Note: the PDK is modified. The flow below ran on IHP SG13G2 with a modified .lib file, in which the cells' delays, pin capacitances and power were randomly rescaled. The results are therefore not those of the original IHP SG13G2. The other PDK files (.lef, .gds, wire RC) are unchanged.

File: src/rtl/sync_fifo_pkg.sv
// sync_fifo_pkg: width helpers shared by the FIFO family.
// Pointer width is clamped to at least one bit.
package sync_fifo_pkg;

  function automatic int ptr_w(input int depth);
    return (depth > 1) ? $clog2(depth) : 1;
  endfunction

  function automatic int cnt_w(input int depth);
    return $clog2(depth) + 1;
  endfunction

endpackage

File: src/rtl/sync_fifo_thresh_if.sv
// sync_fifo_thresh_if: producer/consumer bundle for sync_fifo_thresh.
// The master side drives requests; the slave side is the FIFO.
interface sync_fifo_thresh_if
  import sync_fifo_pkg::*;
#(
  parameter int DATA_WIDTH = 8,
  parameter int DEPTH      = 8
) ();

  logic                      w_en;
  logic                      r_en;
  logic [DATA_WIDTH-1:0]     data_in;
  logic [DATA_WIDTH-1:0]     data_out;
  logic                      full;
  logic                      empty;
  logic                      almost_full;
  logic                      almost_empty;
  logic [cnt_w(DEPTH)-1:0]   count;
  logic                      overflow;
  logic                      underflow;

  modport master (
    output w_en, r_en, data_in,
    input  data_out, full, empty,
    input  almost_full, almost_empty,
    input  count, overflow, underflow
  );

  modport slave (
    input  w_en, r_en, data_in,
    output data_out, full, empty,
    output almost_full, almost_empty,
    output count, overflow, underflow
  );

endinterface

File: src/rtl/sync_fifo_mem.sv
// sync_fifo_mem: register array, one write port, one async read port.
// Contents are intentionally not reset.
module sync_fifo_mem #(
  parameter int DATA_WIDTH = 8,
  parameter int DEPTH      = 8,
  parameter int AW         = 3
) (
  input  logic                  clk,
  input  logic                  we,
  input  logic [AW-1:0]         waddr,
  input  logic [DATA_WIDTH-1:0] wdata,
  input  logic [AW-1:0]         raddr,
  output logic [DATA_WIDTH-1:0] rdata
);

  logic [DATA_WIDTH-1:0] mem [DEPTH];

  always_ff @(posedge clk) begin
    if (we) mem[waddr] <= wdata;
  end

  assign rdata = mem[raddr];

endmodule

File: src/rtl/sync_fifo_thresh.sv
// sync_fifo_thresh: single-clock FIFO with count, thresholds, error pulses.
// Define SYNC_FIFO_FWFT_EN for first-word-fall-through reads.
module sync_fifo_thresh
  import sync_fifo_pkg::*;
#(
  parameter int DATA_WIDTH = 8,
  parameter int DEPTH      = 8,
  parameter int AF_LEVEL   = DEPTH - 2,
  parameter int AE_LEVEL   = 2
) (
  input logic clk,
  input logic rst,
  sync_fifo_thresh_if.slave bus
);

  localparam int PW = ptr_w(DEPTH);
  localparam int CW = cnt_w(DEPTH);

  logic [PW-1:0]         wr_ptr, rd_ptr;
  logic [CW-1:0]         count_q, count_nxt;
  logic                  full_q, empty_q;
  logic                  af_q, ae_q;
  logic                  ovf_q, unf_q;
  logic                  wr_ok, rd_ok;
  logic [DATA_WIDTH-1:0] rdata;

  // A full FIFO still takes a write when a read frees a slot.
  assign rd_ok = bus.r_en & ~empty_q;
  assign wr_ok = bus.w_en & (~full_q | rd_ok);

  always_comb begin
    count_nxt = count_q;
    unique case (1'b1)
      wr_ok & ~rd_ok: count_nxt = count_q + 1'b1;
      rd_ok & ~wr_ok: count_nxt = count_q - 1'b1;
      default: ;
    endcase
  end

  always_ff @(posedge clk or posedge rst) begin
    if (rst) begin
      wr_ptr  <= '0;
      rd_ptr  <= '0;
      count_q <= '0;
      full_q  <= 1'b0;
      empty_q <= 1'b1;
      af_q    <= 1'b0;
      ae_q    <= 1'b1;
      ovf_q   <= 1'b0;
      unf_q   <= 1'b0;
    end else begin
      if (wr_ok) wr_ptr <= wr_ptr + 1'b1;
      if (rd_ok) rd_ptr <= rd_ptr + 1'b1;
      count_q <= count_nxt;
      full_q  <= count_nxt == CW'(DEPTH);
      empty_q <= count_nxt == '0;
      af_q    <= count_nxt >= CW'(AF_LEVEL);
      ae_q    <= count_nxt <= CW'(AE_LEVEL);
      ovf_q   <= bus.w_en & ~wr_ok;
      unf_q   <= bus.r_en & ~rd_ok;
    end
  end

  sync_fifo_mem #(
    .DATA_WIDTH (DATA_WIDTH),
    .DEPTH      (DEPTH),
    .AW         (PW)
  ) u_mem (
    .clk   (clk),
    .we    (wr_ok),
    .waddr (wr_ptr),
    .wdata (bus.data_in),
    .raddr (rd_ptr),
    .rdata (rdata)
  );

`ifdef SYNC_FIFO_FWFT_EN
  assign bus.data_out = rdata;
`else
  logic [DATA_WIDTH-1:0] dout_q;

  always_ff @(posedge clk or posedge rst) begin
    if (rst)        dout_q <= '0;
    else if (rd_ok) dout_q <= rdata;
  end

  assign bus.data_out = dout_q;
`endif

  assign bus.count        = count_q;
  assign bus.full         = full_q;
  assign bus.empty        = empty_q;
  assign bus.almost_full  = af_q;
  assign bus.almost_empty = ae_q;
  assign bus.overflow     = ovf_q;
  assign bus.underflow    = unf_q;

endmodule

File: src/flat_wrapper.sv
// flat-port wrapper written by rule: the top's interface ports become plain ports
module sync_fifo_thresh_flat import sync_fifo_pkg::*;
#(
  parameter int DATA_WIDTH = 8,
  parameter int DEPTH      = 8,
  parameter int AF_LEVEL   = DEPTH - 2,
  parameter int AE_LEVEL   = 2
)
  (clk, rst, bus_w_en, bus_r_en, bus_data_in, bus_data_out, bus_full, bus_empty, bus_almost_full, bus_almost_empty, bus_count, bus_overflow, bus_underflow);
  sync_fifo_thresh_if #(.DATA_WIDTH(DATA_WIDTH), .DEPTH(DEPTH)) bus_i ();
  input logic clk;
  input logic rst;
  input wire logic [$bits(bus_i.w_en)-1:0] bus_w_en;
  input wire logic [$bits(bus_i.r_en)-1:0] bus_r_en;
  input wire logic [$bits(bus_i.data_in)-1:0] bus_data_in;
  output wire logic [$bits(bus_i.data_out)-1:0] bus_data_out;
  output wire logic [$bits(bus_i.full)-1:0] bus_full;
  output wire logic [$bits(bus_i.empty)-1:0] bus_empty;
  output wire logic [$bits(bus_i.almost_full)-1:0] bus_almost_full;
  output wire logic [$bits(bus_i.almost_empty)-1:0] bus_almost_empty;
  output wire logic [$bits(bus_i.count)-1:0] bus_count;
  output wire logic [$bits(bus_i.overflow)-1:0] bus_overflow;
  output wire logic [$bits(bus_i.underflow)-1:0] bus_underflow;
  assign bus_i.w_en = bus_w_en;
  assign bus_i.r_en = bus_r_en;
  assign bus_i.data_in = bus_data_in;
  assign bus_data_out = bus_i.data_out;
  assign bus_full = bus_i.full;
  assign bus_empty = bus_i.empty;
  assign bus_almost_full = bus_i.almost_full;
  assign bus_almost_empty = bus_i.almost_empty;
  assign bus_count = bus_i.count;
  assign bus_overflow = bus_i.overflow;
  assign bus_underflow = bus_i.underflow;
  sync_fifo_thresh #(.DATA_WIDTH(DATA_WIDTH), .DEPTH(DEPTH), .AF_LEVEL(AF_LEVEL), .AE_LEVEL(AE_LEVEL)) u_core (.clk(clk), .rst(rst), .bus(bus_i));
endmodule
File: config.mk
export PLATFORM = ihp-sg13g2
export DESIGN_NAME = sync_fifo_thresh_flat
export DESIGN_NICKNAME = d
export VERILOG_FILES = /design/src/rtl/sync_fifo_pkg.sv /design/src/rtl/sync_fifo_thresh_if.sv /design/src/rtl/sync_fifo_mem.sv /design/src/rtl/sync_fifo_thresh.sv /design/src/flat_wrapper.sv
export SDC_FILE = /design/constraint.sdc
export NUM_CORES = 1
export LEC_CHECK = 0
export BUFFER_PORTS_ARGS = -buffer_cell sg13g2_buf_2
export CAP_MARGIN = 20
export CORE_ASPECT_RATIO = 1.75
export CORE_MARGIN = 20
export CORE_UTILIZATION = 50
export CTS_BUF_LIST = sg13g2_buf_4 sg13g2_buf_8 sg13g2_buf_16
export DETAILED_ROUTE_END_ITERATION = 7
export LIB_FILES = /design/modified/sg13g2_stdcell_typ_1p20V_25C.lib
export PLACE_DENSITY = 0.71
export SETUP_SLACK_MARGIN = 0.2
export SLEW_MARGIN = 20
export SYNTH_ARGS = -nofsm -noshare
export SYNTH_HDL_FRONTEND = slang
export SYNTH_SLANG_ARGS = --single-unit
File: constraint.sdc
create_clock -name clk -period 0.9 [get_ports clk]
set_input_delay 0.135 -clock clk [delete_from_list [all_inputs] [get_ports clk]]
set_output_delay 0.135 -clock clk [all_outputs]
set_load 0.005 [all_outputs]
File: ihp-sg13g2_excerpts/config.mk
# From ihp-sg13g2/config.mk (excerpt)
# A value set with ?= is a default, which the design's own settings replace.
export DONT_USE_CELLS += \
sg13g2_lgcp_1 \
sg13g2_sighold \
sg13g2_slgcp_1 \
sg13g2_dfrbp_2
export MIN_ROUTING_LAYER    ?= Metal2
export MAX_ROUTING_LAYER    ?= Metal5
File: ihp-sg13g2_excerpts/tech.lef
# From ihp-sg13g2/lef/sg13g2_tech.lef (excerpt)
LAYER Metal2
  TYPE ROUTING ;
  DIRECTION VERTICAL ;
  PITCH 0.48 ;
  WIDTH 0.20 ;
END Metal2
LAYER Metal3
  TYPE ROUTING ;
  DIRECTION HORIZONTAL ;
  PITCH 0.42 ;
  WIDTH 0.20 ;
END Metal3
LAYER Metal4
  TYPE ROUTING ;
  DIRECTION VERTICAL ;
  PITCH 0.48 ;
  WIDTH 0.20 ;
END Metal4
LAYER Metal5
  TYPE ROUTING ;
  DIRECTION HORIZONTAL ;
  PITCH 0.42 ;
  WIDTH 0.20 ;
END Metal5
# From ihp-sg13g2/lef/sg13g2_stdcell.lef (excerpt)
SITE CoreSite
  CLASS CORE ;
  SIZE 0.48 BY 3.78 ;
END CoreSite
File: ihp-sg13g2_excerpts/setRC.tcl
# From ihp-sg13g2/setRC.tcl (excerpt)
# Resistance in kohm and capacitance in pF, per um of wire. Final timing uses extracted values instead.
set_layer_rc -layer Metal2 -resistance 2.53519E-03 -capacitance 1.69121E-04
set_layer_rc -layer Metal3 -resistance 1.54329E-03 -capacitance 1.82832E-04
set_layer_rc -layer Metal4 -resistance 6.31424E-04 -capacitance 1.66454E-04
set_layer_rc -layer Metal5 -resistance 6.84051E-04 -capacitance 8.57431E-05
set_wire_rc -signal -resistance 2.07259E-03 -capacitance 1.73072E-04
set_wire_rc -clock -resistance 2.48603E-03 -capacitance 1.44812E-04
File: ihp-sg13g2_excerpts/modified/cells.lib
/* modified .lib (not the original values) */
/* Excerpt of the modified library that the flow read. Cells: for some kinds of gate, the type with
   the most total area after synthesis of the first run. It also covers part of the worst setup path
   after synthesis of the first run. Some of that path's arcs have their delay table, with only the
   index points near the path's slews and loads. Where several tables fit an arc's edges, the
   slowest sets its delay; tables that set no delay on this path are left out. The other tables are
   samples, cut to their first index points. Other cells, attributes and tables are omitted. */
/* /design/modified/sg13g2_stdcell_typ_1p20V_25C.lib (modified) */
library (sg13g2_stdcell_typ_1p20V_25C) {
  delay_model : table_lookup;
  capacitive_load_unit (1,pf);
  leakage_power_unit : "1pW";
  time_unit : "1ns";
  voltage_unit : "1V";
  nom_voltage : 1.2;
  power_lut_template (POWER_7x7ds1) {
    variable_1 : input_transition_time;
    variable_2 : total_output_net_capacitance;
  }
  lu_table_template (TIMING_DELAY_7x7ds1) {
    variable_1 : input_net_transition;
    variable_2 : total_output_net_capacitance;
  }
  power_lut_template (passive_POWER_7x1ds1) {
    variable_1 : input_transition_time;
  }
  cell (sg13g2_a21oi_1) {
    area : 9.072;
    cell_leakage_power : 153.399;
    pin (Y) {
      direction : "output";
      function : "!((A1*A2)+B1)";
      timing () {
        related_pin : "A1";
        timing_sense : negative_unate;
        timing_type : combinational;
        cell_rise (TIMING_DELAY_7x7ds1) {
          index_1 ("0.0186, 0.0966, 0.174");
          index_2 ("0.001, 0.0234, 0.039");
          values ( \
            "0.0290843, 0.110796, 0.166616", \
            "0.0450416, 0.13092, 0.187004", \
            "0.0537767, 0.14784, 0.204637" \
          );
        }
      }
    }
    pin (A1) {
      direction : "input";
      capacitance : 0.00256183;
      rise_capacitance : 0.00253803;
      fall_capacitance : 0.00258563;
    }
    pin (A2) {
      direction : "input";
      capacitance : 0.00259207;
      rise_capacitance : 0.00263145;
      fall_capacitance : 0.00255269;
    }
    pin (B1) {
      direction : "input";
      capacitance : 0.00244655;
      rise_capacitance : 0.00250648;
      fall_capacitance : 0.00238662;
    }
  }
  cell (sg13g2_and2_1) {
    area : 9.072;
    pin (X) {
      direction : "output";
      function : "(A*B)";
      timing () {
        related_pin : "A";
        timing_sense : positive_unate;
        timing_type : combinational;
        cell_fall (TIMING_DELAY_7x7ds1) {
          index_1 ("0.0186, 0.0966, 0.174");
          index_2 ("0.001, 0.0234, 0.039");
          values ( \
            "0.0343921, 0.0685018, 0.0898054", \
            "0.0548619, 0.0898219, 0.111212", \
            "0.0676203, 0.103558, 0.125074" \
          );
        }
      }
    }
    pin (A) {
      direction : "input";
      capacitance : 0.0019832;
      rise_capacitance : 0.00198461;
      fall_capacitance : 0.00198178;
    }
    pin (B) {
      direction : "input";
      capacitance : 0.00197817;
      rise_capacitance : 0.00201981;
      fall_capacitance : 0.00193654;
    }
  }
  cell (sg13g2_and4_1) {
    area : 14.5152;
    cell_leakage_power : 174.695;
    pin (X) {
      direction : "output";
      function : "(A*B*C*D)";
    }
    pin (A) {
      direction : "input";
      capacitance : 0.00184842;
      rise_capacitance : 0.00183799;
      fall_capacitance : 0.00185885;
    }
    pin (B) {
      direction : "input";
      capacitance : 0.00194672;
      rise_capacitance : 0.0019736;
      fall_capacitance : 0.00191982;
    }
    pin (C) {
      direction : "input";
      capacitance : 0.00194313;
      rise_capacitance : 0.00197728;
      fall_capacitance : 0.00190898;
    }
    pin (D) {
      direction : "input";
      capacitance : 0.00194934;
      rise_capacitance : 0.00199085;
      fall_capacitance : 0.00190782;
    }
  }
  cell (sg13g2_buf_2) {
    area : 9.072;
    cell_leakage_power : 196.069;
    pin (X) {
      direction : "output";
      function : "A";
    }
    pin (A) {
      direction : "input";
      capacitance : 0.00261926;
      rise_capacitance : 0.002663;
      fall_capacitance : 0.00257552;
    }
  }
  cell (sg13g2_buf_4) {
    area : 14.5152;
    pin (X) {
      direction : "output";
      function : "A";
      timing () {
        related_pin : "A";
        timing_sense : positive_unate;
        timing_type : combinational;
        cell_rise (TIMING_DELAY_7x7ds1) {
          index_1 ("0.0186, 0.0966");
          index_2 ("0.001, 0.0936");
          values ( \
            "0.0637764, 0.131825", \
            "0.101306, 0.170419" \
          );
        }
      }
    }
    pin (A) {
      direction : "input";
      capacitance : 0.00370215;
      rise_capacitance : 0.0038592;
      fall_capacitance : 0.00354511;
    }
  }
  cell (sg13g2_buf_8) {
    area : 23.5872;
    pin (X) {
      direction : "output";
      function : "A";
      timing () {
        related_pin : "A";
        timing_sense : positive_unate;
        timing_type : combinational;
        cell_fall (TIMING_DELAY_7x7ds1) {
          index_1 ("0.0186, 0.0966, 0.174");
          index_2 ("0.001, 0.1872");
          values ( \
            "0.0567367, 0.115726", \
            "0.0901782, 0.150256", \
            "0.112443, 0.174469" \
          );
        }
      }
    }
    pin (A) {
      direction : "input";
      capacitance : 0.00856578;
      rise_capacitance : 0.00870885;
      fall_capacitance : 0.00842272;
    }
  }
  cell (sg13g2_dfrbpq_1) {
    area : 48.9888;
    cell_leakage_power : 393.097;
    pin (Q) {
      direction : "output";
      function : "IQ";
      timing () {
        related_pin : "CLK";
        timing_sense : non_unate;
        timing_type : rising_edge;
        cell_rise (TIMING_DELAY_7x7ds1) {
          index_1 ("0.0186, 0.0966");
          index_2 ("0.001, 0.0234");
          values ( \
            "0.0859716, 0.121856", \
            "0.106636, 0.142836" \
          );
        }
      }
    }
    pin (CLK) {
      direction : "input";
      capacitance : 0.00290816;
      rise_capacitance : 0.00311782;
      fall_capacitance : 0.00266357;
      internal_power () {
        rise_power (passive_POWER_7x1ds1) {
          index_1 ("0.0186, 0.0966");
          values ( \
            "0.0119305, 0.0115133" \
          );
        }
      }
    }
    pin (D) {
      direction : "input";
      capacitance : 0.0014906;
      rise_capacitance : 0.00148001;
      fall_capacitance : 0.00150121;
    }
    pin (RESET_B) {
      direction : "input";
      capacitance : 0.00534099;
      rise_capacitance : 0.00535142;
      fall_capacitance : 0.0053323;
    }
    ff (IQ,IQN) {
      clear : "RESET_B'";
      clocked_on : "CLK";
      next_state : "D";
    }
  }
  cell (sg13g2_inv_1) {
    area : 5.4432;
    cell_leakage_power : 46.6224;
    pin (Y) {
      direction : "output";
      function : "!(A)";
      timing () {
        related_pin : "A";
        timing_sense : negative_unate;
        timing_type : combinational;
        cell_rise (TIMING_DELAY_7x7ds1) {
          index_1 ("0.0186, 0.0966");
          index_2 ("0.001, 0.0234");
          values ( \
            "0.0166574, 0.0687665", \
            "0.0322651, 0.103177" \
          );
        }
      }
    }
    pin (A) {
      direction : "input";
      capacitance : 0.00217926;
      rise_capacitance : 0.00221859;
      fall_capacitance : 0.00213994;
    }
  }
  cell (sg13g2_mux2_1) {
    area : 18.144;
    cell_leakage_power : 330.094;
    pin (X) {
      direction : "output";
      function : "(!S*A0)+(S*A1)";
      timing () {
        related_pin : "S";
        timing_sense : negative_unate;
        timing_type : combinational;
        when : "(A0 * !A1)";
        cell_fall (TIMING_DELAY_7x7ds1) {
          index_1 ("0.0186, 0.0966");
          index_2 ("0.001, 0.0234");
          values ( \
            "0.112272, 0.165794", \
            "0.139314, 0.192778" \
          );
        }
      }
      internal_power () {
        related_pin : "S";
        rise_power (POWER_7x7ds1) {
          index_1 ("0.0186, 0.0966");
          index_2 ("0.001, 0.0234, 0.039");
          values ( \
            "0.00726142, 0.0075659, 0.0075879", \
            "0.00718834, 0.00747738, 0.0075241" \
          );
        }
      }
    }
    pin (A0) {
      direction : "input";
      capacitance : 0.00258591;
      rise_capacitance : 0.0026254;
      fall_capacitance : 0.00254641;
    }
    pin (A1) {
      direction : "input";
      capacitance : 0.00268269;
      rise_capacitance : 0.00272202;
      fall_capacitance : 0.00264336;
    }
    pin (S) {
      direction : "input";
      capacitance : 0.00469679;
      rise_capacitance : 0.00473983;
      fall_capacitance : 0.00465375;
    }
  }
  cell (sg13g2_nand2b_1) {
    area : 9.072;
    cell_leakage_power : 122.187;
    pin (Y) {
      direction : "output";
      function : "!(!A_N*B)";
      timing () {
        related_pin : "A_N";
        timing_sense : positive_unate;
        timing_type : combinational;
        cell_rise (TIMING_DELAY_7x7ds1) {
          index_1 ("0.0186, 0.0966");
          index_2 ("0.001, 0.0234, 0.039");
          values ( \
            "0.0401092, 0.0905235, 0.124035", \
            "0.0657896, 0.116643, 0.150299" \
          );
        }
      }
    }
    pin (A_N) {
      direction : "input";
      capacitance : 0.00213007;
      rise_capacitance : 0.00215849;
      fall_capacitance : 0.00210165;
    }
    pin (B) {
      direction : "input";
      capacitance : 0.0028741;
      rise_capacitance : 0.00298652;
      fall_capacitance : 0.00276169;
    }
  }
  cell (sg13g2_nor4_1) {
    area : 10.8864;
    cell_leakage_power : 73.8237;
    pin (Y) {
      direction : "output";
      function : "!(A+B+C+D)";
      timing () {
        related_pin : "A";
        timing_sense : negative_unate;
        timing_type : combinational;
        cell_rise (TIMING_DELAY_7x7ds1) {
          index_1 ("0.0186, 0.0966");
          index_2 ("0.001, 0.0234");
          values ( \
            "0.0683633, 0.225735", \
            "0.083285, 0.241117" \
          );
        }
      }
    }
    pin (A) {
      direction : "input";
      capacitance : 0.00232966;
      rise_capacitance : 0.00230287;
      fall_capacitance : 0.00235645;
    }
    pin (B) {
      direction : "input";
      capacitance : 0.00234234;
      rise_capacitance : 0.00233522;
      fall_capacitance : 0.00234945;
    }
    pin (C) {
      direction : "input";
      capacitance : 0.00231842;
      rise_capacitance : 0.00232921;
      fall_capacitance : 0.00230761;
    }
    pin (D) {
      direction : "input";
      capacitance : 0.00220942;
      rise_capacitance : 0.00228108;
      fall_capacitance : 0.00213777;
    }
  }
  cell (sg13g2_o21ai_1) {
    area : 9.072;
    cell_leakage_power : 93.7136;
    pin (Y) {
      direction : "output";
      function : "!((A1+A2)*B1)";
      timing () {
        related_pin : "A2";
        timing_sense : negative_unate;
        timing_type : combinational;
        cell_rise (TIMING_DELAY_7x7ds1) {
          index_1 ("0.0186, 0.0966");
          index_2 ("0.001, 0.0234");
          values ( \
            "0.0497112, 0.183909", \
            "0.0747128, 0.214193" \
          );
        }
      }
      internal_power () {
        related_pin : "B1";
        rise_power (POWER_7x7ds1) {
          index_1 ("0.0186, 0.0966, 0.174");
          index_2 ("0.001, 0.0234, 0.039");
          values ( \
            "0.00179519, 0.00233957, 0.00233149", \
            "0.00163261, 0.00208938, 0.00213069", \
            "0.00178979, 0.00193604, 0.00208058" \
          );
        }
      }
    }
    pin (A1) {
      direction : "input";
      capacitance : 0.00246123;
      rise_capacitance : 0.00252885;
      fall_capacitance : 0.00239361;
    }
    pin (A2) {
      direction : "input";
      capacitance : 0.00243864;
      rise_capacitance : 0.0025751;
      fall_capacitance : 0.00230217;
    }
    pin (B1) {
      direction : "input";
      capacitance : 0.00234303;
      rise_capacitance : 0.00240872;
      fall_capacitance : 0.00227734;
    }
  }
  cell (sg13g2_or4_1) {
    area : 14.5152;
    cell_leakage_power : 79.4298;
    pin (X) {
      direction : "output";
      function : "(A+B+C+D)";
      timing () {
        related_pin : "D";
        timing_sense : positive_unate;
        timing_type : combinational;
        cell_rise (TIMING_DELAY_7x7ds1) {
          index_1 ("0.0186, 0.0966, 0.174, 0.3294");
          index_2 ("0.001, 0.0234, 0.039");
          values ( \
            "0.0551772, 0.118932, 0.16067", \
            "0.0907636, 0.155409, 0.197306", \
            "0.113213, 0.179216, 0.221016", \
            "0.144829, 0.213985, 0.255745" \
          );
        }
      }
    }
    pin (A) {
      direction : "input";
      capacitance : 0.00238082;
      rise_capacitance : 0.00239294;
      fall_capacitance : 0.00236871;
    }
    pin (B) {
      direction : "input";
      capacitance : 0.00229738;
      rise_capacitance : 0.00232967;
      fall_capacitance : 0.0022651;
    }
    pin (C) {
      direction : "input";
      capacitance : 0.00226724;
      rise_capacitance : 0.00231414;
      fall_capacitance : 0.00222035;
    }
    pin (D) {
      direction : "input";
      capacitance : 0.00219171;
      rise_capacitance : 0.00228764;
      fall_capacitance : 0.00209577;
    }
  }
  cell (sg13g2_tiehi) {
    area : 7.2576;
    cell_leakage_power : 55.7435;
    pin (L_HI) {
      direction : "output";
      function : "1";
    }
  }
  cell (sg13g2_xnor2_1) {
    area : 14.5152;
    cell_leakage_power : 229.825;
    pin (Y) {
      direction : "output";
      function : "!(A^B)";
      timing () {
        related_pin : "A";
        timing_sense : non_unate;
        timing_type : combinational;
        cell_rise (TIMING_DELAY_7x7ds1) {
          index_1 ("0.0186, 0.0966, 0.174");
          index_2 ("0.001, 0.0234, 0.039");
          values ( \
            "0.0315497, 0.108121, 0.160281", \
            "0.0475239, 0.126778, 0.17915", \
            "0.0574474, 0.142893, 0.195717" \
          );
        }
      }
    }
    pin (A) {
      direction : "input";
      capacitance : 0.00404769;
      rise_capacitance : 0.00407159;
      fall_capacitance : 0.00402379;
    }
    pin (B) {
      direction : "input";
      capacitance : 0.00366358;
      rise_capacitance : 0.00367892;
      fall_capacitance : 0.00364825;
    }
  }
}
(results with the modified .lib)
* Word level (Yosys, flattened, before mapping)
Memories as Yosys holds them, arrays and structs flattened. A register that Yosys moved wholly into a read port is not among the register bits. Cells that the tools add are included.
Operators by class: add/subtract/negate cells 4, order comparisons 2, equal/unequal tests 1, mux-type cells 3, bitwise gates (word level) 11, reduce and logical (&&, ||, !) cells 1
Operators by type and width (count):
- 4-bit one-hot mux with 2 select lines | 1
- 3-bit by 1-bit adder with 3-bit output, second input constant | 2
- 1-bit bitwise AND | 6
- 4-bit by 1-bit adder with 4-bit output, second input constant | 1
- 4-bit == test, second input constant | 1
- 4-bit by 3-bit greater-or-equal comparator with 1-bit output, second input constant | 1
- 4-bit by 2-bit <= comparator with 1-bit output, second input constant | 1
- 4-bit logical NOT | 1
- 1-bit NOT | 4
- 4-bit by 1-bit subtractor with 4-bit output, second input constant | 1
- 1-bit two-way mux | 2
- 1-bit bitwise OR | 1
Word-level totals: flip-flop bits (word level) 16, RAM bits 64, input bits 12, output and inout port bits 18, word-level logic and storage cells 32, memories kept 1
Memory list:
- u_core.u_mem.mem | depth 8, width 8, rd ports 1, clocked after Yosys merged registers in 1, write ports 1, line sync_fifo_mem.sv:16 | logic [DATA_WIDTH-1:0] mem [DEPTH];

* Depth between registers and ports, before layout
Gate-level depths: netlist of the first run.
depth after elaboration 8, gate-level depth with buffers 6, depth with buffers taken out 4

* Cells and area by module
Synthesis of the first run repeated with hierarchy kept, for this count alone.
Second synthesis, totals: cells, all modules 269, area, all modules 7299.2 µm²
By module, submodules not included:
- sync_fifo_mem | instances 1, cells an instance 180, area an instance 5385.1 µm², sequential area each 3135.3 µm²
- sync_fifo_thresh | instances 1, cells an instance 89, area an instance 1914.1 µm², sequential area each 1175.7 µm²

* Worst setup path before layout of the first run
Ideal clock, no wire load.
path kind in2reg, start in bus_r_en, end mem u_core.u_mem.mem[1][0], library setup time 0.066 ns, arrival time 0.658 ns, data required time 0.834 ns, setup slack 0.176 ns, stages on the path 6, buffers on the path 2, cell sequence and2_1 > buf_8 > o21ai_1 > or4_1 > buf_4 > mux2_1
Between the ends: longest elaborated chain between the ends 5
RTL lines:
- from (decl) | line flat_wrapper.sv:14 | input wire logic [$bits(bus_i.r_en)-1:0] bus_r_en;
- 1-bit bitwise AND | line sync_fifo_thresh.sv:28 | assign rd_ok = bus.r_en & ~empty_q;
- 1-bit bitwise OR | line sync_fifo_thresh.sv:29 | assign wr_ok = bus.w_en & (~full_q | rd_ok);
- 1-bit bitwise AND | line sync_fifo_thresh.sv:29
- 1-bit two-way mux | line sync_fifo_mem.sv:19 | if (we) mem[waddr] <= wdata;
- 1-bit two-way mux (not written as such) | line sync_fifo_mem.sv:19
- to (decl) | line sync_fifo_mem.sv:16
No other way between the ends.

* Worst setup path after layout of the first run
start reg u_core.empty_q, in the netlist u_core.bus.empty, end mem u_core.u_mem.mem[2][5]
Between the ends: longest elaborated chain between the ends 6
RTL lines:
- from (decl) | line sync_fifo_thresh.sv:21 | logic full_q, empty_q;
- from (signal assigned) | line sync_fifo_thresh.sv:46 | empty_q <= 1'b1;
- from (signal assigned) | line sync_fifo_thresh.sv:56 | empty_q <= count_nxt == '0;
- 1-bit NOT | line sync_fifo_thresh.sv:28
- 1-bit bitwise AND | line sync_fifo_thresh.sv:28
- 1-bit bitwise OR | line sync_fifo_thresh.sv:29
- 1-bit bitwise AND | line sync_fifo_thresh.sv:29
- 1-bit two-way mux | line sync_fifo_mem.sv:19
- 1-bit two-way mux (not written as such) | line sync_fifo_mem.sv:19
No other way between the ends.

* Use of the excerpt's cells after synthesis of the first run
Instances and area:
- dfrbpq_1 | count 88, total area 4311.0 µm²
- mux2_1 | count 67, total area 1215.6 µm²
- o21ai_1 | count 44, total area 399.2 µm²
- nand2b_1 | count 34, total area 308.4 µm²
- xnor2_1 | count 10, total area 145.2 µm²
- buf_2 | count 11, total area 99.8 µm²
- inv_1 | count 9, total area 49.0 µm²
- and4_1 | count 3, total area 43.5 µm²
- nor4_1 | count 3, total area 32.7 µm²
- buf_4 | count 2, total area 29.0 µm²
- or4_1 | count 2, total area 29.0 µm²
- and2_1 | count 3, total area 27.2 µm²
- buf_8 | count 1, total area 23.6 µm²
- a21oi_1 | count 2, total area 18.1 µm²
- tiehi | count 1, total area 7.3 µm²
- types not in the excerpt (12) | count 47, total area 640.4 µm²
- total | count 327, total area 7379.1 µm²

* Worst setup path after synthesis of the first run, arc by arc
Ideal clock, no wire load.
Launch: path kind in2reg, input arrival 0.1350 ns
Arc by arc:
- and2_1 | arc A to X, edges fall to fall, slew at the input 0.0000 ns, load 0.0084 pF, cell delay 0.0408 ns
- buf_8 | arc A to X, edges fall to fall, slew at the input 0.0226 ns, load 0.0128 pF, cell delay 0.0622 ns
- o21ai_1 | arc A2 to Y, edges fall to rise, slew at the input 0.0186 ns, load 0.0091 pF, cell delay 0.0984 ns
- or4_1 | arc D to X, edges rise to rise, slew at the input 0.1069 ns, load 0.0039 pF, cell delay 0.1020 ns
- buf_4 | arc A to X, edges rise to rise, slew at the input 0.0289 ns, load 0.0379 pF, cell delay 0.0959 ns
- mux2_1 | arc S to X, edges rise to fall, slew at the input 0.0490 ns, load 0.0015 pF, cell delay 0.1240 ns
End of the path: arrival time 0.6584 ns, data required time 0.8342 ns, setup slack 0.1759 ns

(results with the modified .lib)
==> flow_metrics.env, run 1 <==
export IMPL_final_layout_size_suffix_gt1_share_pct=20.4
export IMPL_boundaryPins=30
export IMPL_end_kind="register"
export IMPL_netSwitchingPower_uw=3660
export IMPL_intPower_uw=13300
export IMPL_place_port_buffers=29
export IMPL_crit_arrival_ps=980
export IMPL_grt_overflow=0
export IMPL_cts_buffers_inserted=17
export IMPL_hpwl_um=8680
export IMPL_swShare_pct=21.6
export IMPL_drtIter0Drc=193
export IMPL_mostFrequentLayoutCells="dfrbpq_1, mux2_1, tiehi"
export IMPL_cp_depth=7
export IMPL_wl_per_cell_um=25.7
export IMPL_hold_path_class="input port to register"
export IMPL_synth_cell_type_count=27
export IMPL_design_area_mm2=0.00954
export IMPL_setup_viol=0
export IMPL_ys_seq_area_share_pct=58.4
export IMPL_nFillCells=633
export IMPL_cap_violations=0
export IMPL_cp_top_family="buffers and inverters"
export IMPL_drv_slew=0
export IMPL_period_minus_slack_ps=790
export IMPL_nets=481
export IMPL_grt_pass1_vias=2817
export IMPL_critPathKind="register to register"
export IMPL_relSlewSlack_pct=92.0
export IMPL_seqPwrFrac_pct=55.3
export IMPL_yosysWarnings=1
export IMPL_crit_fanout=5
export IMPL_rows=41
export IMPL_dieWidth_um=132
export IMPL_peakVddDrop_mv=26.2
export IMPL_power_uw=16900
export IMPL_cts_max_level=4
export IMPL_antenna_found_initial=0
export IMPL_grt_use_total_pct=6.58
export IMPL_gp_congestion=0.503
export IMPL_cts_tree="done"
export IMPL_taps=0
export IMPL_cts_root_buffer="buf_8"
export IMPL_finalCritPeriodShare_pct=87.8
export IMPL_crit_chain="buf_1, nand2_1, a21oi_2, nand4_1, buf_4, buf_2, mux2_1"
export IMPL_placedCellCount=433
export IMPL_cp_num_buf_inv=3
export IMPL_start_kind="register"
export IMPL_grt_max_degree=17
export IMPL_cp_required_ps=1090
export IMPL_cpPeakStageDelay_ps=110
export IMPL_crit_path_top_delay_cell="buf_4"
export IMPL_hold_violations=0
export IMPL_first_pass_iters=4
export IMPL_core_area_mm2=0.0141
export IMPL_ys_ff_latch=88
export IMPL_hold_slack_ps=68.3
export IMPL_areaGrowthSynthToFinish_pct=29.3
export IMPL_max_freq_mhz=1270
export IMPL_cts_clk_slew_worst_paths_ps=20
export IMPL_fin_worst_skew_ps=9.20
export IMPL_finish_utilization_pct=67.5
export IMPL_detail_route_antenna_nets=0
export IMPL_p_clk_share_pct=21.0
export IMPL_p_per_area_mw_per_mm2=1780
export IMPL_clkSinkCount=88
export IMPL_start_util_pct=52.2
export IMPL_clock_latency_ps=260
export IMPL_grt_pass1_wl_um=18400
export IMPL_p_leak_uw=0.358
export IMPL_syn_inst=327
export IMPL_worst_slew_pin_slew_ps=202
export IMPL_wirelength_um=12200
export IMPL_clock_path_buffers=2
export IMPL_drc=0
export IMPL_die_h_um=201
export IMPL_comb_power_share_pct=23.8
export IMPL_dr_total_vias=2678
export IMPL_avgViaCountPerCell=5.64
export IMPL_min_path_cells=2
export IMPL_grt_setup_unrepaired="true"
export IMPL_layout_commonest_cell="dfrbpq_1"
export IMPL_final_cells=475
export IMPL_outcome="finished, violations left"
export IMPL_syn_cell_area_mm2=0.00738
export IMPL_antenna_cells=0
export IMPL_drv_fanout=1
export IMPL_die_area_mm2=0.0265
export IMPL_synth_avg_cell_area_um2=22.6
export IMPL_violations="fanout limit"
export IMPL_placed_cell_area_mm2=0.00822
export IMPL_reg2reg_depth=7
-- path summary, 6_finish.rpt --
check,slack [ps],endpoint,startpoint
max,110,u_core.u_mem.mem[2][5],u_core.bus.empty
max reg2reg,110,u_core.u_mem.mem[2][5],u_core.bus.empty
max in group asynchronous,570,u_core.wr_ptr[2],rst
min,70,u_core.u_mem.mem[7][1],bus_data_in[1]
min in group asynchronous,120,u_core.bus.count[2],rst
min reg2reg,170,u_core.bus.data_out[0],u_core.bus.data_out[0]
-- metal layers --
metal,global-route usage [%],wire length (µm),vias up
Metal1,-,-,1467
Metal2,17.6,6850,1161
Metal3,9.49,4890,48
Metal4,0.453,445,2
Metal5,0,2,-
-- Yosys cell counts --
| cell | number | share of area, % |
|---|---|---|
| nor2b_1 | 3 | 0.37 |
| a22oi_1 | 1 | 0.15 |
| nor2_1 | 2 | 0.20 |
| dfrbpq_1 | 88 | 58 |
| nor4_1 | 3 | 0.44 |
| a21oi_2 | 1 | 0.20 |
| buf_8 | 1 | 0.32 |
| or4_1 | 2 | 0.39 |
| tiehi | 1 | 0.098 |
| mux4_1 | 8 | 4.1 |
| and2_1 | 3 | 0.37 |
| nand2b_1 | 34 | 4.2 |
| xnor2_1 | 10 | 2.0 |
| buf_2 | 11 | 1.4 |
| nor3_1 | 2 | 0.25 |
| nand3b_1 | 1 | 0.17 |
| buf_4 | 2 | 0.39 |
| o21ai_1 | 44 | 5.4 |
| a21oi_1 | 2 | 0.25 |
| a221oi_1 | 1 | 0.20 |
| buf_1 | 7 | 0.69 |
| inv_1 | 9 | 0.66 |
| nand2_1 | 14 | 1.4 |
| mux2_1 | 67 | 16 |
| nand3_1 | 3 | 0.37 |
| and4_1 | 3 | 0.59 |
| nand4_1 | 4 | 0.59 |
-- metrics by stage --
| step | TNS [ps] | setup WS [ps] |
|---|---|---|
| after floorplan | 0 | 176 |
| after global placement | -181 | -34.4 |
| after detailed placement | -174 | -32.7 |
| after CTS | 0 | 98.9 |
| after global routing | 0 | 57.6 |
| final | 0 | 110 |
-- layout make-up --
class / instances / area (µm²) / share of cell area [%]
timing repair buffer: 81 / 992 / 10.4
inverter: 9 / 52.6 / 0.551
sequential: 88 / 4320 / 45.2
clock buffer: 25 / 865 / 9.07
tie: 64 / 464 / 4.87
multi-input combinational: 208 / 2850 / 29.9
-- kinds of logic after synthesis --
family,synth area share (%)
AOI/OAI and AO/OA,6.20
xor gates and xnor gates,1.97
buffers and inverters,3.42
DFF,58.4
muxes,20.6
other,0.0984
and+or+nand+nor,9.29
-- state kept, by name, summed over array words and instances, names as in the netlist --
| register | count |
|---|---|
| u_core.bus.almost_empty | 1 |
| u_core.wr_ptr | 3 |
| u_core.bus.count | 4 |
| u_core.bus.empty | 1 |
| u_core.u_mem.mem | 64 |
| u_core.bus.underflow | 1 |
| u_core.bus.full | 1 |
| u_core.bus.almost_full | 1 |
| u_core.bus.overflow | 1 |
| u_core.rd_ptr | 3 |
| u_core.bus.data_out | 8 |
-- power groups by stage --
stage	Sequential, µW	Clock [µW]	Combinational [µW]
detailed placement	9400	0	3590
floorplan	9040	0	2690
finish	9360	3550	4030
CTS	9370	3610	3760
global route	9540	3740	4440
global placement	9370	0	3480
-- what timing repair did --
action / in CTS / in global routing
endpoints found under the setup margin: 76 / 70
gates resized for setup: 29 / 24
hold endpoints to repair: 2 / 0
setup buffers: 4 / 11
hold buffers: 2 / 0
pin swaps: 6 / 12
Power figures use the tool's default switching activity.
==> inputs of run 2 (changes only) <==
Settings changed: PLACE_DENSITY 0.71 to 0.7.
(results with the modified .lib)
==> run 2 against run 1 <==
- combinational power grew 3%
- sequential cell count is the same
- worst setup slack gained 8.1 ps
- largest power group unchanged
- largest cell class unchanged
- critical endpoint is now u_core.u_mem.mem[4][6]
- the run still ends with fanout limit unresolved
- worst hold slack gained 2.5 ps
- clock skew shrank 4.2 ps
- clock power is essentially flat
- critical path depth shrank 1
- via count grew 0.45%
- register-to-register slack is essentially flat
==> flow_metrics.env, run 2 (synthesis gave the netlist of run 1 again) <==
export IMPL_comb_power_share_pct=24.3
export IMPL_cts_max_level=4
export IMPL_crit_chain="and2_1, o21ai_1, buf_1, nor4_2, buf_2, mux2_1"
export IMPL_finish_utilization_pct=67.3
export IMPL_grt_pass1_wl_um=18600
export IMPL_taps=0
export IMPL_hold_slack_ps=70.8
export IMPL_crit_path_top_delay_cell="nor4_2"
export IMPL_wl_per_cell_um=26.2
export IMPL_nFillCells=628
export IMPL_grt_use_total_pct=6.59
export IMPL_antenna_found_initial=0
export IMPL_grt_overflow=0
export IMPL_intPower_uw=13400
export IMPL_drtIter0Drc=111
export IMPL_die_h_um=201
export IMPL_drv_slew=0
export IMPL_layout_commonest_cell="dfrbpq_1"
export IMPL_grt_setup_unrepaired="true"
export IMPL_fin_worst_skew_ps=5.00
export IMPL_finalCritPeriodShare_pct=86.9
export IMPL_clock_latency_ps=260
export IMPL_dieWidth_um=132
export IMPL_areaGrowthSynthToFinish_pct=28.8
export IMPL_hold_path_class="input port to register"
export IMPL_detail_route_antenna_nets=0
export IMPL_cts_clk_slew_worst_paths_ps=20
export IMPL_p_clk_share_pct=20.8
export IMPL_crit_fanout=4
export IMPL_avgViaCountPerCell=5.72
export IMPL_start_kind="register"
export IMPL_boundaryPins=30
export IMPL_critPathKind="register to register"
export IMPL_drc=0
export IMPL_hold_violations=0
export IMPL_hpwl_um=8800
export IMPL_wirelength_um=12300
export IMPL_end_kind="register"
export IMPL_mostFrequentLayoutCells="dfrbpq_1, mux2_1, tiehi"
export IMPL_cts_buffers_inserted=17
export IMPL_antenna_cells=0
export IMPL_nets=476
export IMPL_dr_total_vias=2690
export IMPL_cts_tree="done"
export IMPL_wl_metal3_um=4730
export IMPL_outcome="finished, violations left"
export IMPL_clkSinkCount=88
export IMPL_core_area_mm2=0.0141
export IMPL_placed_cell_area_mm2=0.00823
export IMPL_largest_register="u_core.u_mem.mem"
export IMPL_swShare_pct=21.7
export IMPL_violations="fanout limit"
export IMPL_cts_root_buffer="buf_8"
export IMPL_cpPeakStageDelay_ps=130
export IMPL_final_layout_size_suffix_gt1_share_pct=19.4
export IMPL_fin_setup_tns_ps=0
export IMPL_peakVddDrop_mv=9.69
export IMPL_grt_max_degree=17
export IMPL_drv_fanout=1
export IMPL_netSwitchingPower_uw=3700
export IMPL_period_minus_slack_ps=782
export IMPL_die_area_mm2=0.0265
export IMPL_p_per_area_mw_per_mm2=1800
export IMPL_max_freq_mhz=1280
export IMPL_setup_viol=0
export IMPL_gp_congestion=0.508
export IMPL_seqPwrFrac_pct=54.9
export IMPL_clock_path_buffers=2
export IMPL_cp_top_family="buffers and inverters"
export IMPL_design_area_mm2=0.00951
export IMPL_crit_arrival_ps=980
export IMPL_first_pass_iters=4
export IMPL_wl_metal2_um=7310
export IMPL_place_port_buffers=29
export IMPL_rows=41
export IMPL_worst_slew_pin_slew_ps=227
export IMPL_wl_metal4_um=278
export IMPL_grt_pass1_vias=2765
export IMPL_start_util_pct=52.2
export IMPL_p_leak_uw=0.360
export IMPL_cp_required_ps=1090
export IMPL_cp_num_buf_inv=2
export IMPL_cap_violations=0
export IMPL_relSlewSlack_pct=91.0
export IMPL_largest_register_ff_count=64
run 2: cell type report:
| class | count | area, µm² | area share (%) |
|---|---|---|---|
| Inverter | 9 | 50.8 | 0.534 |
| Timing Repair Buffer | 76 | 974 | 10.2 |
| Sequential cell | 88 | 4320 | 45.4 |
| Tie cell | 64 | 464 | 4.89 |
| Clock buffer | 25 | 865 | 9.10 |
| Multi-Input combinational cell | 208 | 2830 | 29.8 |
run 2: routing by layer:
metal   global-route usage (%)  part of all wire, %  up-vias
Metal5                       0                    0        -
Metal4                   0.308                  2.3        0
Metal1                       -                    -     1449
Metal2                    18.6                   59     1191
Metal3                    8.85                   38       50
run 2: stage by stage:
stage	total power, µW	instances	worst slack (ps)
after CTS	16700	460	131
after global placement	12900	431	28.9
after floorplan	11700	390	176
after global routing	17900	470	65.9
final	17100	470	118
after detailed placement	13000	431	36.1
run 2: worst paths after layout:
check	from	endpoint	slack, ps	cells after the start
max in group asynchronous	rst	u_core.rd_ptr[0]	610	3
min reg2reg	u_core.bus.data_out[5]	u_core.bus.data_out[5]	160	2
max reg2reg	u_core.bus.empty	u_core.u_mem.mem[4][6]	120	6
min	bus_data_in[2]	u_core.u_mem.mem[6][2]	70	2
min in group asynchronous	rst	u_core.bus.data_out[3]	180	3
max	u_core.bus.empty	u_core.u_mem.mem[4][6]	120	6
run 2: power groups by stage:
stage	sequential, µW	clock (µW)	combinational (µW)
after floorplan	9040	0	2690
after global placement	9360	0	3500
after detailed placement	9410	0	3600
after CTS	9390	3620	3730
after global routing	9550	3760	4560
final	9370	3550	4140
run 2: timing repair:
action	in CTS	in global routing
hold endpoints to repair	2	0
setup endpoints to repair	72	71
resized for setup	17	28
setup buffers	2	10
pin swaps	5	10
hold buffers	2	0
==> inputs of run 3 (changes only) <==
Settings changed: CTS_CLUSTER_SIZE from default to 6, SLEW_MARGIN 20 to 40.
Clock period 0.9 ns to 0.8 ns, I/O delays scaled along.
(results with the modified .lib)
==> run 3 against run 2 <==
- the run still ends with fanout limit unresolved
- global-route usage grew 0.35 points
- combinational power grew 27%
- sequential power grew 13%
- cell count grew 4.0%
- critical path type unchanged
==> flow_metrics.env, run 3 (synthesis gave the netlist of run 1 again) <==
export IMPL_outcome="finished, violations left"
export IMPL_violations="fanout limit"
export IMPL_crit_arrival_ps=960
export IMPL_cap_violations=0
export IMPL_critPathKind="register to register"
export IMPL_worst_slew_pin_slew_ps=169
export IMPL_core_area_mm2=0.0141
export IMPL_nets=495
export IMPL_multiInputGateArea_mm2=0.00285
export IMPL_nFillCells=574
export IMPL_hold_violations=0
export IMPL_power_uw=19900
export IMPL_drc=0
export IMPL_detail_route_antenna_nets=0
export IMPL_die_h_um=201
export IMPL_clock_path_buffers=2
export IMPL_layout_commonest_cell="dfrbpq_1"
export IMPL_cts_buffers_inserted=17
export IMPL_period_minus_slack_ps=763
export IMPL_p_per_area_mw_per_mm2=1990
export IMPL_largest_register_ff_count=64
export IMPL_dieWidth_um=132
export IMPL_max_freq_mhz=1310
export IMPL_mostFrequentLayoutCells="dfrbpq_1, mux2_1, tiehi"
export IMPL_cts_max_level=4
export IMPL_cp_required_ps=1000
export IMPL_final_cells=489
export IMPL_cts_tree="done"
export IMPL_start_kind="register"
export IMPL_fin_worst_skew_ps=2.12
export IMPL_largest_register="u_core.u_mem.mem"
export IMPL_setup_viol=0
export IMPL_grt_pass1_wl_um=19600
export IMPL_peakVddDrop_mv=17.3
export IMPL_place_port_buffers=29
export IMPL_avgViaCountPerCell=5.79
export IMPL_drv_slew=0
export IMPL_taps=0
export IMPL_cts_root_buffer="buf_8"
export IMPL_grt_setup_unrepaired="true"
export IMPL_critPathLaunch="u_core.bus.empty"
export IMPL_die_area_mm2=0.0265
export IMPL_pre_cts_ws_ps=-9.37
export IMPL_antenna_cells=0
export IMPL_finalWorstSetupSlack_ps=37.3
export IMPL_gp_congestion=0.493
export IMPL_clkSinkCount=88
export IMPL_grt_pass1_vias=2861
export IMPL_wl_metal4_um=702
export IMPL_grt_overflow=0
export IMPL_grt_max_degree=17
export IMPL_dr_total_vias=2829
export IMPL_first_pass_iters=4
export IMPL_finalCritPeriodShare_pct=95.3
export IMPL_clock_latency_ps=260
export IMPL_placedCellCount=436
export IMPL_regArea_mm2=0.00433
export IMPL_drtIter0Drc=137
export IMPL_r2r_start="u_core.bus.empty"
export IMPL_areaGrowthSynthToFinish_pct=35.1
export IMPL_antenna_found_initial=0
export IMPL_boundaryPins=30
export IMPL_final_layout_size_suffix_gt1_share_pct=23.3
export IMPL_relSlewSlack_pct=93.2
export IMPL_start_util_pct=52.2
export IMPL_fin_setup_tns_ps=0
export IMPL_finish_utilization_pct=70.5
export IMPL_hpwl_um=8930
export IMPL_wirelength_um=13300
export IMPL_rows=41
export IMPL_drv_fanout=1
export IMPL_wl_per_cell_um=27.1
export IMPL_end_kind="register"
export IMPL_crit_fanout=8
export IMPL_hold_path_class="input port to register"
export IMPL_wl_metal2_um=7570
export IMPL_grt_use_total_pct=6.94
export IMPL_hp_start="bus_data_in[7]"
export IMPL_cts_clk_slew_worst_paths_ps=20
export IMPL_p_leak_uw=0.351
export IMPL_wl_metal3_um=5000
==> run 3: changes by cell type in the layout (fill, tap and decap cells not counted), moves of 2 or more <==
cell,previous run,this run
dfrbpq_2,4,9
buf_16,19,21
buf_4,9,12
and4_1,1,3
and4_2,2,0
dfrbpq_1,84,79
buf_1,18,21
buf_8,14,27
==> run 3: power breakdown <==
part | internal (µW) | switching [µW]
Sequential | 9680 | 945
Clock | 2640 | 1370
Combinational | 3180 | 2060
Total | 15500 | 4370
==> run 3: worst max-delay path, cell delays in order (launching register included) <==
cell	delay [ps]
dfrbpq_2	100
buf_2	80
nand2_2	70
a21oi_2	70
nand4_1	110
buf_4	140
mux2_1	120
==> run 3: path summary, 6_finish.rpt <==
check	cells after the start	endpoint	slack (ps)
setup / recovery	6	u_core.u_mem.mem[2][4]	40
hold / removal	2	u_core.u_mem.mem[3][7]	60
setup reg to reg	6	u_core.u_mem.mem[2][4]	40
hold reg to reg	1	u_core.bus.count[2]	160
max in group asynchronous	3	u_core.wr_ptr[2]	510
min in group asynchronous	2	u_core.bus.data_out[6]	90
==> run 3: layout make-up <==
cell class	count	share of cell area (%)
flip-flops and latches	88	43.4
multi-input cells	208	28.6
repair buffers	95	14.2
clock buffers	25	8.68
tie cells	64	4.66
inverters	9	0.510
==> run 3: what timing repair did <==
action,4_1_cts,5_1_grt
gates cloned,0,0
setup buffers,20,7
hold buffers,1,0
hold endpoints to repair,1,0
pin swaps,6,8
setup endpoints to repair,80,87
gates resized for setup,37,30
==> run 3: per-stage QoR <==
stage	hold WS (ps)	area [µm²]
after floorplan	140	7930
after global placement	155	8370
after detailed placement	157	8370
after CTS	26.9	9660
after global routing	39.6	9970
final	56.9	9970
==> run 3: routing by layer <==
metal / vias up / track usage, % / part of all wire, %
Metal2: 1255 / 19.5 / 57
Metal3: 82 / 9.60 / 38
Metal4: 0 / 0 / 5.3
Metal1: 1492 / - / -
Metal5: - / 0 / 0
